`config.mk`:
```
export PLATFORM = asap7
export DESIGN_NAME = multi_cycle_control
export DESIGN_NICKNAME = d
export VERILOG_FILES = /design/src/rtl/multi_cycle_control_pkg.sv /design/src/rtl/multi_cycle_control_output_decode.sv /design/src/rtl/multi_cycle_control.sv
export SDC_FILE = /design/constraint.sdc
export NUM_CORES = 1
export LEC_CHECK = 0
export ABC_CLOCK_PERIOD_IN_PS = 250
export BUFFER_PORTS_ARGS = -buffer_cell BUFx2_ASAP7_75t_R
export CORE_UTILIZATION = 40
export CORNER = BC
export CTS_CLUSTER_SIZE = 28
export DETAILED_ROUTE_END_ITERATION = 10
export SETUP_SLACK_MARGIN = 15.0
export SYNTH_ARGS = -nofsm -noshare
export SYNTH_HDL_FRONTEND = slang
export SYNTH_SLANG_ARGS = --single-unit
```
`constraint.sdc`:
```
# times in ps, capacitances in fF
create_clock -name CLK -period 250 [get_ports CLK]
set_clock_uncertainty 15 [all_clocks]
set_input_delay 12.5 -clock CLK [delete_from_list [all_inputs] [get_ports CLK]]
set_output_delay 12.5 -clock CLK [all_outputs]
set_load 2 [all_outputs]
```
`src/rtl/multi_cycle_control_pkg.sv`:
```
// multi_cycle_control_pkg: shared opcodes, state encodings, ALUOp codes and decode helpers
package multi_cycle_control_pkg;
    typedef enum logic [3:0] {
        S_FETCH    = 4'd0,
        S_DECODE   = 4'd1,
        S_MEM_ADDR = 4'd2,
        S_MEM_RD   = 4'd3,
        S_MEM_WB   = 4'd4,
        S_MEM_WR   = 4'd5,
        S_EXEC_R   = 4'd6,
        S_R_WB     = 4'd7,
        S_EXEC_I   = 4'd8,
        S_I_WB     = 4'd9,
        S_BRANCH   = 4'd10,
        S_JUMP     = 4'd11,
        S_TRAP     = 4'd12
    } state_t;
    localparam logic [5:0] OP_R     = 6'b000000;
    localparam logic [5:0] OP_LW    = 6'b100011;
    localparam logic [5:0] OP_SW    = 6'b101011;
    localparam logic [5:0] OP_BEQ   = 6'b000100;
    localparam logic [5:0] OP_J     = 6'b000010;
    localparam logic [5:0] OP_ADDI  = 6'b001000;
    localparam logic [5:0] OP_ADDIU = 6'b001001;
    localparam logic [5:0] OP_SLTI  = 6'b001010;
    localparam logic [5:0] OP_ANDI  = 6'b001100;
    localparam logic [5:0] OP_ORI   = 6'b001101;
    localparam logic [5:0] OP_XORI  = 6'b001110;
    localparam logic [3:0] ALU_AND  = 4'd0;
    localparam logic [3:0] ALU_OR   = 4'd1;
    localparam logic [3:0] ALU_ADD  = 4'd2;
    localparam logic [3:0] ALU_XOR  = 4'd3;
    localparam logic [3:0] ALU_SUB  = 4'd6;
    localparam logic [3:0] ALU_SLT  = 4'd7;
    localparam logic [3:0] ALU_FUNC = 4'd15;
    function automatic state_t decode_next(input logic [5:0] op);
        case (op)
            OP_LW, OP_SW: return S_MEM_ADDR;
            OP_R:         return S_EXEC_R;
            OP_BEQ:       return S_BRANCH;
            OP_J:         return S_JUMP;
            OP_ADDI, OP_ADDIU, OP_SLTI, OP_ANDI, OP_ORI, OP_XORI: return S_EXEC_I;
            default:      return S_TRAP;
        endcase
    endfunction
    function automatic logic [3:0] imm_alu_op(input logic [5:0] op);
        return op == OP_SLTI ? ALU_SLT :
               op == OP_ANDI ? ALU_AND :
               op == OP_ORI  ? ALU_OR  :
               op == OP_XORI ? ALU_XOR : ALU_ADD;
    endfunction
endpackage

```
`src/rtl/multi_cycle_control_output_decode.sv`:
```
// mcc_output_decode: per-state control outputs with handshake/branch gating and reset strobe masking
module mcc_output_decode
    import multi_cycle_control_pkg::*;
(
    input  state_t      state,
    input  logic        rst,
    input  logic        mem_ready,
    input  logic        zero,
    input  logic [5:0]  opcode,
    output logic        pc_en,
    output logic        iord,
    output logic        ir_write,
    output logic        mem_read,
    output logic        mem_write,
    output logic        reg_dst,
    output logic        mem_to_reg,
    output logic        reg_write,
    output logic        alu_src_a,
    output logic        sign_extend,
    output logic [1:0]  alu_src_b,
    output logic [3:0]  alu_op,
    output logic [1:0]  pc_source
);
    always_comb begin
        pc_en       = 1'b0;
        iord        = 1'b0;
        ir_write    = 1'b0;
        mem_read    = 1'b0;
        mem_write   = 1'b0;
        reg_dst     = 1'b0;
        mem_to_reg  = 1'b0;
        reg_write   = 1'b0;
        alu_src_a   = 1'b0;
        sign_extend = 1'b0;
        alu_src_b   = 2'b00;
        alu_op      = ALU_AND;
        pc_source   = 2'b00;
        case (state)
            S_FETCH: begin
                mem_read  = 1'b1;
                alu_src_b = 2'b01;
                alu_op    = ALU_ADD;
                ir_write  = mem_ready;
                pc_en     = mem_ready;
            end
            S_DECODE: begin
                alu_src_b   = 2'b11;
                sign_extend = 1'b1;
                alu_op      = ALU_ADD;
            end
            S_MEM_ADDR: begin
                alu_src_a   = 1'b1;
                alu_src_b   = 2'b10;
                sign_extend = 1'b1;
                alu_op      = ALU_ADD;
            end
            S_MEM_RD: begin
                iord     = 1'b1;
                mem_read = 1'b1;
            end
            S_MEM_WB: begin
                mem_to_reg = 1'b1;
                reg_write  = 1'b1;
            end
            S_MEM_WR: begin
                iord      = 1'b1;
                mem_write = 1'b1;
            end
            S_EXEC_R: begin
                alu_src_a = 1'b1;
                alu_op    = ALU_FUNC;
            end
            S_R_WB: begin
                reg_dst   = 1'b1;
                reg_write = 1'b1;
            end
            S_EXEC_I: begin
                alu_src_a   = 1'b1;
                alu_src_b   = 2'b10;
                alu_op      = imm_alu_op(opcode);
                sign_extend = opcode inside {OP_ADDI, OP_ADDIU, OP_SLTI};
            end
            S_I_WB: reg_write = 1'b1;
            S_BRANCH: begin
                alu_src_a = 1'b1;
                alu_op    = ALU_SUB;
                pc_source = 2'b01;
                pc_en     = zero;
            end
            S_JUMP: begin
                pc_source = 2'b10;
                pc_en     = 1'b1;
            end
            default: ;
        endcase
        if (rst) begin
            pc_en     = 1'b0;
            ir_write  = 1'b0;
            mem_read  = 1'b0;
            mem_write = 1'b0;
            reg_write = 1'b0;
        end
    end
endmodule

```
`src/rtl/multi_cycle_control.sv`:
```
// multi_cycle_control: multi-cycle MIPS-style control FSM with sticky illegal flag and retire counter
module multi_cycle_control
    import multi_cycle_control_pkg::*;
(
    input  logic        CLK,
    input  logic        Reset,
    input  logic [5:0]  Opcode,
    input  logic        Zero,
    input  logic        MemReady,
    output logic        PCEn,
    output logic        IorD,
    output logic        IRWrite,
    output logic        MemRead,
    output logic        MemWrite,
    output logic        RegDst,
    output logic        MemToReg,
    output logic        RegWrite,
    output logic        ALUSrcA,
    output logic        SignExtend,
    output logic [1:0]  ALUSrcB,
    output logic [3:0]  ALUOp,
    output logic [1:0]  PCSource,
    output logic [3:0]  State,
    output logic        Illegal,
    output logic [31:0] InstrCount
);
    state_t      state_q, state_d;
    logic        illegal_q, illegal_d;
    logic [31:0] instr_count_q, instr_count_d;
    logic        retire;
    always_comb begin
        state_d = S_FETCH;
        case (state_q)
            S_FETCH:    state_d = MemReady ? S_DECODE : S_FETCH;
            S_DECODE:   state_d = decode_next(Opcode);
            S_MEM_ADDR: state_d = Opcode == OP_SW ? S_MEM_WR : S_MEM_RD;
            S_MEM_RD:   state_d = MemReady ? S_MEM_WB : S_MEM_RD;
            S_MEM_WR:   state_d = MemReady ? S_FETCH : S_MEM_WR;
            S_EXEC_R:   state_d = S_R_WB;
            S_EXEC_I:   state_d = S_I_WB;
            S_TRAP:     state_d = S_TRAP;
            default:    state_d = S_FETCH;
        endcase
        retire        = state_d == S_FETCH &&
                        state_q inside {S_MEM_WB, S_MEM_WR, S_R_WB, S_I_WB, S_BRANCH, S_JUMP};
        illegal_d     = illegal_q | (state_d == S_TRAP);
        instr_count_d = instr_count_q + {31'd0, retire};
    end
    always_ff @(posedge CLK) begin
        if (Reset) begin
            state_q       <= S_FETCH;
            illegal_q     <= 1'b0;
            instr_count_q <= '0;
        end else begin
            state_q       <= state_d;
            illegal_q     <= illegal_d;
            instr_count_q <= instr_count_d;
        end
    end
    mcc_output_decode u_decode (
        .state       (state_q),
        .rst         (Reset),
        .mem_ready   (MemReady),
        .zero        (Zero),
        .opcode      (Opcode),
        .pc_en       (PCEn),
        .iord        (IorD),
        .ir_write    (IRWrite),
        .mem_read    (MemRead),
        .mem_write   (MemWrite),
        .reg_dst     (RegDst),
        .mem_to_reg  (MemToReg),
        .reg_write   (RegWrite),
        .alu_src_a   (ALUSrcA),
        .sign_extend (SignExtend),
        .alu_src_b   (ALUSrcB),
        .alu_op      (ALUOp),
        .pc_source   (PCSource)
    );
    assign State      = state_q;
    assign Illegal    = illegal_q;
    assign InstrCount = instr_count_q;
endmodule
```
`asap7_excerpts/config.mk`:
```
# Some lines of asap7/config.mk
# A value set with ?= is a default, which the design's own settings replace.
export DONT_USE_CELLS          = *x1p*_ASAP7* *xp*_ASAP7*
export DONT_USE_CELLS          += SDF* ICG*
export PLACE_DENSITY ?= 0.60
export MIN_ROUTING_LAYER       ?= M2
export MIN_CLK_ROUTING_LAYER   ?= M4
export MAX_ROUTING_LAYER       ?= M7
```
`asap7_excerpts/tech.lef`:
```
# Some lines of asap7/lef/asap7_tech_1x_201209.lef
LAYER M2
  TYPE ROUTING ;
  DIRECTION HORIZONTAL ;
  WIDTH 0.018 ;
  PITCH 0.045 0.036 ;
END M2
LAYER M3
  TYPE ROUTING ;
  DIRECTION VERTICAL ;
  PITCH 0.036 ;
  WIDTH 0.018 ;
END M3
LAYER M4
  TYPE ROUTING ;
  DIRECTION HORIZONTAL ;
  PITCH 0.048 ;
  WIDTH 0.024 ;
END M4
LAYER M5
  TYPE ROUTING ;
  DIRECTION VERTICAL ;
  PITCH 0.048 ;
  WIDTH 0.024 ;
END M5
LAYER M6
  TYPE ROUTING ;
  DIRECTION HORIZONTAL ;
  PITCH 0.064 ;
  WIDTH 0.032 ;
END M6
LAYER M7
  TYPE ROUTING ;
  DIRECTION VERTICAL ;
  PITCH 0.064 ;
  WIDTH 0.032 ;
  TYPE ROUTING ;
  DIRECTION VERTICAL ;
END M7
# Some lines of asap7/lef/asap7sc7p5t_28_R_1x_220121a.lef
SITE asap7sc7p5t
  CLASS CORE ;
  SIZE 0.054 BY 0.270 ;
END asap7sc7p5t
```
`asap7_excerpts/setRC.tcl`:
```
# Some lines of asap7/setRC.tcl
# kohm/um and fF/um, for estimates until the routed wires are extracted.
set_layer_rc -layer M2 -resistance 4.62311E-02 -capacitance 1.84542E-01
set_layer_rc -layer M3 -resistance 3.63251E-02 -capacitance 1.53955E-01
set_layer_rc -layer M4 -resistance 2.03083E-02 -capacitance 1.89434E-01
set_layer_rc -layer M5 -resistance 1.93005E-02 -capacitance 1.71593E-01
set_layer_rc -layer M6 -resistance 1.18619E-02 -capacitance 1.76146E-01
set_layer_rc -layer M7 -resistance 1.25311E-02 -capacitance 1.47030E-01
set_wire_rc -signal -resistance 3.23151E-02 -capacitance 1.73323E-01
set_wire_rc -clock -resistance 5.13971E-02 -capacitance 1.44549E-01
```
`asap7_excerpts/cells.lib`:
```
/* Excerpt of the cell library that the flow read, with its values unchanged. It holds, for a
   selection of cell families, the type with the most instances after synthesis. It also covers part
   of the worst setup path after layout. Some of that path's arcs have their delay table, in full.
   Further tables are examples, with their first few index points only. Units and nominal
   conditions, the same in each file, are given once. Everything else is left out. */
/* asap7/lib/NLDM/asap7sc7p5t_AO_RVT_FF_nldm_211120.lib.gz */
library (asap7sc7p5t_AO_RVT_FF_nldm_211120) {
  delay_model : table_lookup;
  capacitive_load_unit (1,ff);
  leakage_power_unit : "1pW";
  time_unit : "1ps";
  voltage_unit : "1V";
  nom_temperature : 0;
  nom_voltage : 0.77;
  operating_conditions (PVT_0P77V_0C) {
    process : 1;
    temperature : 0;
    voltage : 0.77;
  }
  lu_table_template (delay_template_7x7_x1) {
    variable_1 : input_net_transition;
    variable_2 : total_output_net_capacitance;
  }
  cell (AOI211x1_ASAP7_75t_R) {
    area : 0.17496;
    pin (Y) {
      direction : output;
      function : "(!A1 * !B * !C) + (!A2 * !B * !C)";
      timing () {
        related_pin : "A2";
        timing_sense : negative_unate;
        timing_type : combinational;
        cell_rise (delay_template_7x7_x1) {
          index_1 ("5, 10, 20, 40, 80, 160, 320");
          index_2 ("0.72, 1.44, 2.88, 5.76, 11.52, 23.04, 46.08");
          values ( \
            "9.44511, 12.2701, 17.7861, 28.6861, 50.4146, 93.8245, 180.642", \
            "10.3902, 13.2441, 18.8018, 29.7402, 51.4834, 94.9089, 181.724", \
            "11.7207, 14.8588, 20.5633, 31.5111, 53.3311, 96.7907, 183.591", \
            "13.521, 17.0448, 23.4006, 34.9345, 56.7176, 100.23, 187", \
            "15.8484, 20.1585, 27.4563, 40.3349, 63.3713, 106.856, 193.761", \
            "18.3508, 23.9884, 33.197, 48.2242, 74.3334, 119.877, 207.376", \
            "20.6759, 28.0882, 40.0762, 59.1316, 89.8581, 141.57, 234.81" \
          );
        }
      }
    }
    pin (A1) {
      direction : input;
      capacitance : 0.91577;
    }
    pin (A2) {
      direction : input;
      capacitance : 0.997;
    }
    pin (B) {
      direction : input;
      capacitance : 0.975073;
    }
    pin (C) {
      direction : input;
      capacitance : 1.05968;
    }
  }
}
/* asap7/lib/NLDM/asap7sc7p5t_INVBUF_RVT_FF_nldm_220122.lib.gz */
library (asap7sc7p5t_INVBUF_RVT_FF_nldm_211120) {
  lu_table_template (delay_template_7x7_x1) {
    variable_1 : input_net_transition;
    variable_2 : total_output_net_capacitance;
  }
  cell (BUFx6f_ASAP7_75t_R) {
    area : 0.1458;
    pin (Y) {
      direction : output;
      function : "A";
      timing () {
        related_pin : "A";
        timing_sense : positive_unate;
        timing_type : combinational;
        cell_fall (delay_template_7x7_x1) {
          index_1 ("5, 10, 20, 40, 80, 160, 320");
          index_2 ("2.88, 5.76, 11.52, 23.04, 46.08, 92.16, 184.32");
          values ( \
            "11.6621, 13.293, 16.0337, 20.8956, 30.1405, 48.369, 84.7359", \
            "13.3651, 14.9841, 17.745, 22.5971, 31.841, 50.0699, 86.4332", \
            "16.4406, 18.0847, 20.795, 25.6444, 34.9128, 53.1437, 89.5148", \
            "20.8547, 22.59, 25.426, 30.38, 39.6808, 57.9089, 94.2168", \
            "27.0463, 28.9333, 31.9833, 37.1106, 46.4456, 64.7215, 101.006", \
            "35.7222, 37.8226, 41.1084, 46.4533, 55.8543, 74.0139, 110.301", \
            "48.2373, 50.5824, 54.2681, 60.1279, 69.7688, 87.9994, 124.265" \
          );
        }
      }
    }
    pin (A) {
      direction : input;
      capacitance : 1.33316;
    }
  }
  cell (INVx1_ASAP7_75t_R) {
    area : 0.04374;
    leakage_power () {
      value : 32.6162;
    }
    pin (Y) {
      direction : output;
      function : "!A";
    }
    pin (A) {
      direction : input;
      capacitance : 0.683716;
    }
  }
}
/* asap7/lib/NLDM/asap7sc7p5t_SIMPLE_RVT_FF_nldm_211120.lib.gz */
library (asap7sc7p5t_SIMPLE_RVT_FF_nldm_250407) {
  lu_table_template (delay_template_7x7) {
    variable_1 : input_net_transition;
    variable_2 : total_output_net_capacitance;
  }
  power_lut_template (power_template_7x7) {
    variable_1 : input_transition_time;
    variable_2 : total_output_net_capacitance;
  }
  cell (AND3x1_ASAP7_75t_R) {
    area : 0.08748;
    pin (Y) {
      direction : output;
      function : "(A * B * C)";
      timing () {
        related_pin : "B";
        timing_sense : positive_unate;
        timing_type : combinational;
        cell_fall (delay_template_7x7) {
          index_1 ("5, 10, 20, 40, 80, 160, 320");
          index_2 ("0.72, 1.44, 2.88, 5.76, 11.52, 23.04, 46.08");
          values ( \
            "10.8454, 12.7687, 16.2732, 23.0114, 36.3537, 62.9726, 116.187", \
            "12.4947, 14.4225, 17.9346, 24.6822, 38.0235, 64.6579, 117.846", \
            "15.1641, 17.1399, 20.6945, 27.4595, 40.8074, 67.4398, 120.656", \
            "18.8253, 20.8739, 24.4796, 31.3095, 44.6898, 71.3303, 124.556", \
            "23.7961, 25.9827, 29.6995, 36.5348, 49.9516, 76.6441, 129.84", \
            "30.5051, 32.9509, 36.8865, 43.797, 57.201, 83.882, 137.18", \
            "39.6131, 42.4419, 46.8065, 54.0405, 67.4472, 94.164, 147.423" \
          );
        }
      }
    }
    pin (A) {
      direction : input;
      capacitance : 0.653322;
    }
    pin (B) {
      direction : input;
      capacitance : 0.612447;
    }
    pin (C) {
      direction : input;
      capacitance : 0.645417;
    }
  }
  cell (OR4x1_ASAP7_75t_R) {
    area : 0.10206;
    cell_leakage_power : 68.2901;
    leakage_power () {
      value : 68.2901;
    }
    pin (Y) {
      direction : output;
      function : "(A) + (B) + (C) + (D)";
      internal_power () {
        related_pin : "D";
        rise_power (power_template_7x7) {
          index_1 ("5, 10, 20");
          index_2 ("0.72, 1.44, 2.88");
          values ( \
            "0.312288, 0.322456, 0.33174", \
            "0.309583, 0.319919, 0.328465", \
            "0.306128, 0.313366, 0.321875" \
          );
        }
      }
    }
    pin (A) {
      direction : input;
      capacitance : 0.65693;
    }
    pin (B) {
      direction : input;
      capacitance : 0.613645;
    }
    pin (C) {
      direction : input;
      capacitance : 0.612334;
    }
    pin (D) {
      direction : input;
      capacitance : 0.630443;
    }
  }
}
/* asap7/lib/NLDM/asap7sc7p5t_SEQ_RVT_FF_nldm_220123.lib */
library (asap7sc7p5t_SEQ_RVT_FF_nldm_220123) {
  power_lut_template (passive_power_template_7x1) {
    variable_1 : input_transition_time;
  }
  cell (DFFHQNx1_ASAP7_75t_R) {
    area : 0.2916;
    leakage_power () {
      value : 150.698;
    }
    pin (QN) {
      direction : output;
      function : "IQN";
    }
    pin (CLK) {
      direction : input;
      capacitance : 0.52201;
      internal_power () {
        when : "(!D * !QN)";
        fall_power (passive_power_template_7x1) {
          index_1 ("5, 10, 20");
          values ( \
            "0.729938, 0.724046, 0.718802" \
          );
        }
      }
    }
    pin (D) {
      direction : input;
      capacitance : 0.62135;
    }
    ff (IQN,IQNN) {
      clocked_on : "CLK";
      next_state : "!D";
    }
  }
}
```
The excerpt's cells in the synthesized netlist

Instances and area:

| cell             | number | total area (um^2) |
|---|---|---|
| INVx1            | 55     | 2.406 |
| DFFHQNx1         | 37     | 10.789 |
| OR4x1            | 29     | 2.960 |
| AND3x1           | 25     | 2.187 |
| BUFx6f           | 5      | 0.729 |
| AOI211x1         | 1      | 0.175 |
| other types (31) | 208    | 22.759 |
| total            | 360    | 42.005 |

Cell delays on the worst setup path of the routed design

With extracted wires. A load is pins plus wire; the timer also models wire resistance, so a delay can differ from the table's value at that load.

Path type: register to register
Clock arrival at the launching flip-flop: 39.6 ps

Arcs:

| cell     | pins      | edges        | wire delay to the input (ps) | input slew (ps) | load (fF) | cell delay (ps) | arrival at the output (ps) |
|---|---|---|---|---|---|---|---|
| DFFHQNx1 | CLK -> QN | rise -> fall | 0.0                          | 26.5            | 1.61      | 41.9            | 81.6 |
| BUFx3    | A -> Y    | fall -> fall | 0.1                          | 18.4            | 2.06      | 17.0            | 98.7 |
| AND2x4   | A -> Y    | fall -> fall | 0.2                          | 7.3             | 2.29      | 14.5            | 113.4 |
| AND3x4   | C -> Y    | fall -> fall | 0.2                          | 6.9             | 3.48      | 21.1            | 134.6 |
| AND3x1   | B -> Y    | fall -> fall | 0.6                          | 10.1            | 1.70      | 15.0            | 150.2 |
| OR5x2    | E -> Y    | fall -> fall | 0.2                          | 11.1            | 5.46      | 48.2            | 198.6 |
| BUFx6f   | A -> Y    | fall -> fall | 0.3                          | 25.6            | 6.33      | 19.3            | 218.3 |
| OR3x1    | A -> Y    | fall -> fall | 1.1                          | 10.3            | 1.85      | 23.0            | 242.4 |
| AOI211x1 | A2 -> Y   | fall -> rise | 0.1                          | 15.4            | 0.72      | 11.1            | 253.6 |

Arrival time: 253.7 ps
Data required time: 262.8 ps
Path slack: 9.1 ps

==> impl_metrics.json <==
{
  "outcome": "finished, final reports clean",
  "syn_to_final_growth_pct": 30.93,
  "fin_crit_ps": 240.9,
  "drc": 0,
  "relSlewSlack_pct": 80.98,
  "dp_hpwl_um": 774.6,
  "postLayoutCellArea_um2": 55.00,
  "synthArstFlopShare_pct": 0,
  "final_net_count": 488,
  "synth_area_per_cell_um2": 0.1167,
  "ys_warn_count": 1,
  "cts_root_buf": "BUFx2",
  "placed_area_um2": 51.19,
  "dieArea_um2": 150.0,
  "numCtsBuffers": 5,
  "drv_slew": 0,
  "synth_cell_types": 37,
  "stdcell_count": 553,
  "tns_ps": 0,
  "worst_slew_pin_slew_ps": 60.85,
  "synth_cells": 360,
  "cp.required_ps": 263,
  "cts_max_level": 2,
  "num_rows": 37,
  "drtPass1Iterations": 4,
  "wl_per_cell_um": 1.939,
  "p_per_area_nw_per_um2": 10010,
  "utilization_pct": 53.94,
  "timing.final.crit_share_pct": 96.37,
  "grt_max_degree": 24,
  "start_kind": "register",
  "arrival_ps": 254,
  "gp_congestion": 0.5424,
  "cts.sinks": 37,
  "clockBufferDepth": 2,
  "clkTransAtPathRegs_ps": 26,
  "antenna_cells": 0,
  "ant_nets": 0,
  "drt_iter0_drc": 64,
  "dp.cells": 521,
  "crit_fanout": 7,
  "clk_latency_ps": 41,
  "fmax_ghz": 4.151,
  "grt_first_pass_wirelength_mm": 1.678,
  "fillCellCount": 593,
  "grt_pass1_vias": 3624,
  "critPathKind": "reg -> reg",
  "synthFlopType": "DFFHQNx1",
  "initial_core_util_pct": 41.20,
  "syn_nets": 370,
  "fp.dieH_um": 12.25,
  "cts_tree": "built",
  "core_area_um2": 102.0,
  "total_power_mw": 0.5505,
  "hold_path_class": "in -> reg",
  "synth-seq-area-share_pct": 25.69,
  "overflow": 0,
  "crit_path_end_kind": "register",
  "grt.total_usage_pct": 8.575,
  "io_pins": 65,
  "via_per_inst": 6.863,
  "drt-total-wl_mm": 1.072,
  "rsz0062_at_grt": "true",
  "syn_area_um2": 42.01,
  "port_buffers": 64,
  "maxCapViolCount": 0,
  "drive_gt1_share_pct": 47.18,
  "p_leak_nw": 41.33,
  "hold_viol_final": 0,
  "fp.dieW_um": 12.25,
  "via_count": 3795,
  "ir_drop_mv": 3.591,
  "synth-seq-cells": 37,
  "setup_violations": 0
}
## per-layer routing
metal	up-vias	global-route usage (%)	share of wire, %	wire (µm)
M7	-	0	0	0
M5	0	2.128	2.3	25
M2	2034	18.12	37	400
M1	1526	-	-	-
M4	29	2.887	9.9	106
M3	206	18.31	50	539
M6	0	0	0	0
## placed cells by master (no fill, tap or decap), types with 10 or more instances in the layout
cell type,instances
BUFx6f,11
INVx1,53
AND4x1,11
BUFx3,62
AO21x1,16
OR5x1,12
OR2x2,12
OA21x2,10
AND2x2,16
OR3x1,20
OR4x1,28
AND3x1,24
NOR2x1,20
BUFx2,69
DFFHQNx1,35
## power breakdown
group | total, mW | internal [mW] | switching (mW) | leakage, nW
combinational | 0.159 | 0.0782 | 0.0808 | 34.5
sequential | 0.236 | 0.229 | 0.00701 | 6.18
clock | 0.155 | 0.0732 | 0.0818 | 0.620
## metrics by stage
step | setup slack [ps] | hold slack [ps]
5_1_grt | 3.630 | 0.3869
2_1_floorplan | -0.3713 | 19.37
6_report | 9.086 | 0.1237
4_1_cts | 6.608 | 0.07969
3_3_place_gp | 7.701 | 21.81
3_5_place_dp | 5.761 | 22.20
## worst max-delay path, cell delays in order, from the launching register on
cell	delay (ps)
DFFHQNx1	42
BUFx3	17
AND2x4	15
AND3x4	21
AND3x1	15
OR5x2	48
BUFx6f	19
OR3x1	23
AOI211x1	11
## what timing repair did
item,CTS,global route
pin swaps,13,17
setup endpoints to repair,14,33
resized for setup,12,10
cloned,2,2
setup buffers,11,8
hold buffers,1,0
hold endpoints to repair,14,0
## final timing paths
check | from | to | slack (ps) | cells after the start
worst max register to register | State[1] | InstrCount[10] | 9 | 8
worst max-delay path | State[1] | InstrCount[10] | 9 | 8
worst min register to register | Illegal | Illegal | 22 | 1
worst min-delay path | Reset | InstrCount[10] | 0.1 | 4
## flip-flops by register name, indices dropped and copies added (netlist names)
register / flops
Illegal: 1
InstrCount: 32
State: 4
## Yosys cell counts, types with 2 or more instances
| master | number | area, µm² |
|---|---|---|
| AND3x1 | 25 | 2.187 |
| XNOR2x2 | 4 | 0.6415 |
| BUFx3 | 4 | 0.3499 |
| AND3x2 | 2 | 0.2041 |
| AND2x2 | 17 | 1.487 |
| AOI21x1 | 3 | 0.3499 |
| AND4x1 | 11 | 1.123 |
| OA211x2 | 3 | 0.3499 |
| OAI21x1 | 6 | 0.6998 |
| AO32x1 | 2 | 0.2333 |
| OR5x1 | 13 | 1.516 |
| AO21x2 | 2 | 0.2041 |
| AO31x2 | 8 | 1.866 |
| AO221x1 | 2 | 0.2916 |
| BUFx2 | 16 | 1.166 |
| OR2x2 | 12 | 1.050 |
| AND5x1 | 9 | 1.050 |
| NOR2x1 | 20 | 1.750 |
| OA31x2 | 7 | 1.531 |
| OR3x1 | 21 | 1.837 |
| OA21x2 | 10 | 1.021 |
| AO21x1 | 16 | 1.400 |
| NAND2x1 | 6 | 0.5249 |
| DFFHQNx1 | 37 | 10.79 |
| INVx2 | 3 | 0.1750 |
| OR4x1 | 29 | 2.960 |
| NOR3x1 | 4 | 0.6415 |
| INVx1 | 55 | 2.406 |
| BUFx6f | 5 | 0.7290 |
## kinds of logic (layout without fill, tap and decap cells)
logic type	after synthesis	count (layout)	synth area share, %
compound gates	64	64	21.07
simple gates	171	171	39.60
xor+xnor	4	4	1.527
buf+inv	84	203	12.11
flops	37	37	25.69
## cell type report
cell class / count / area [µm²] / share of cell area (%)
Multi-Input combinational cell: 239 / 26.86 / 48.83
Timing Repair Buffer: 137 / 11.69 / 21.26
Sequential cell: 37 / 10.82 / 19.67
Tap cell: 74 / 2.158 / 3.924
Inverter: 58 / 2.639 / 4.799
Clock buffer: 8 / 0.8311 / 1.511
Note: power is estimated with default switching activity, not from simulation.
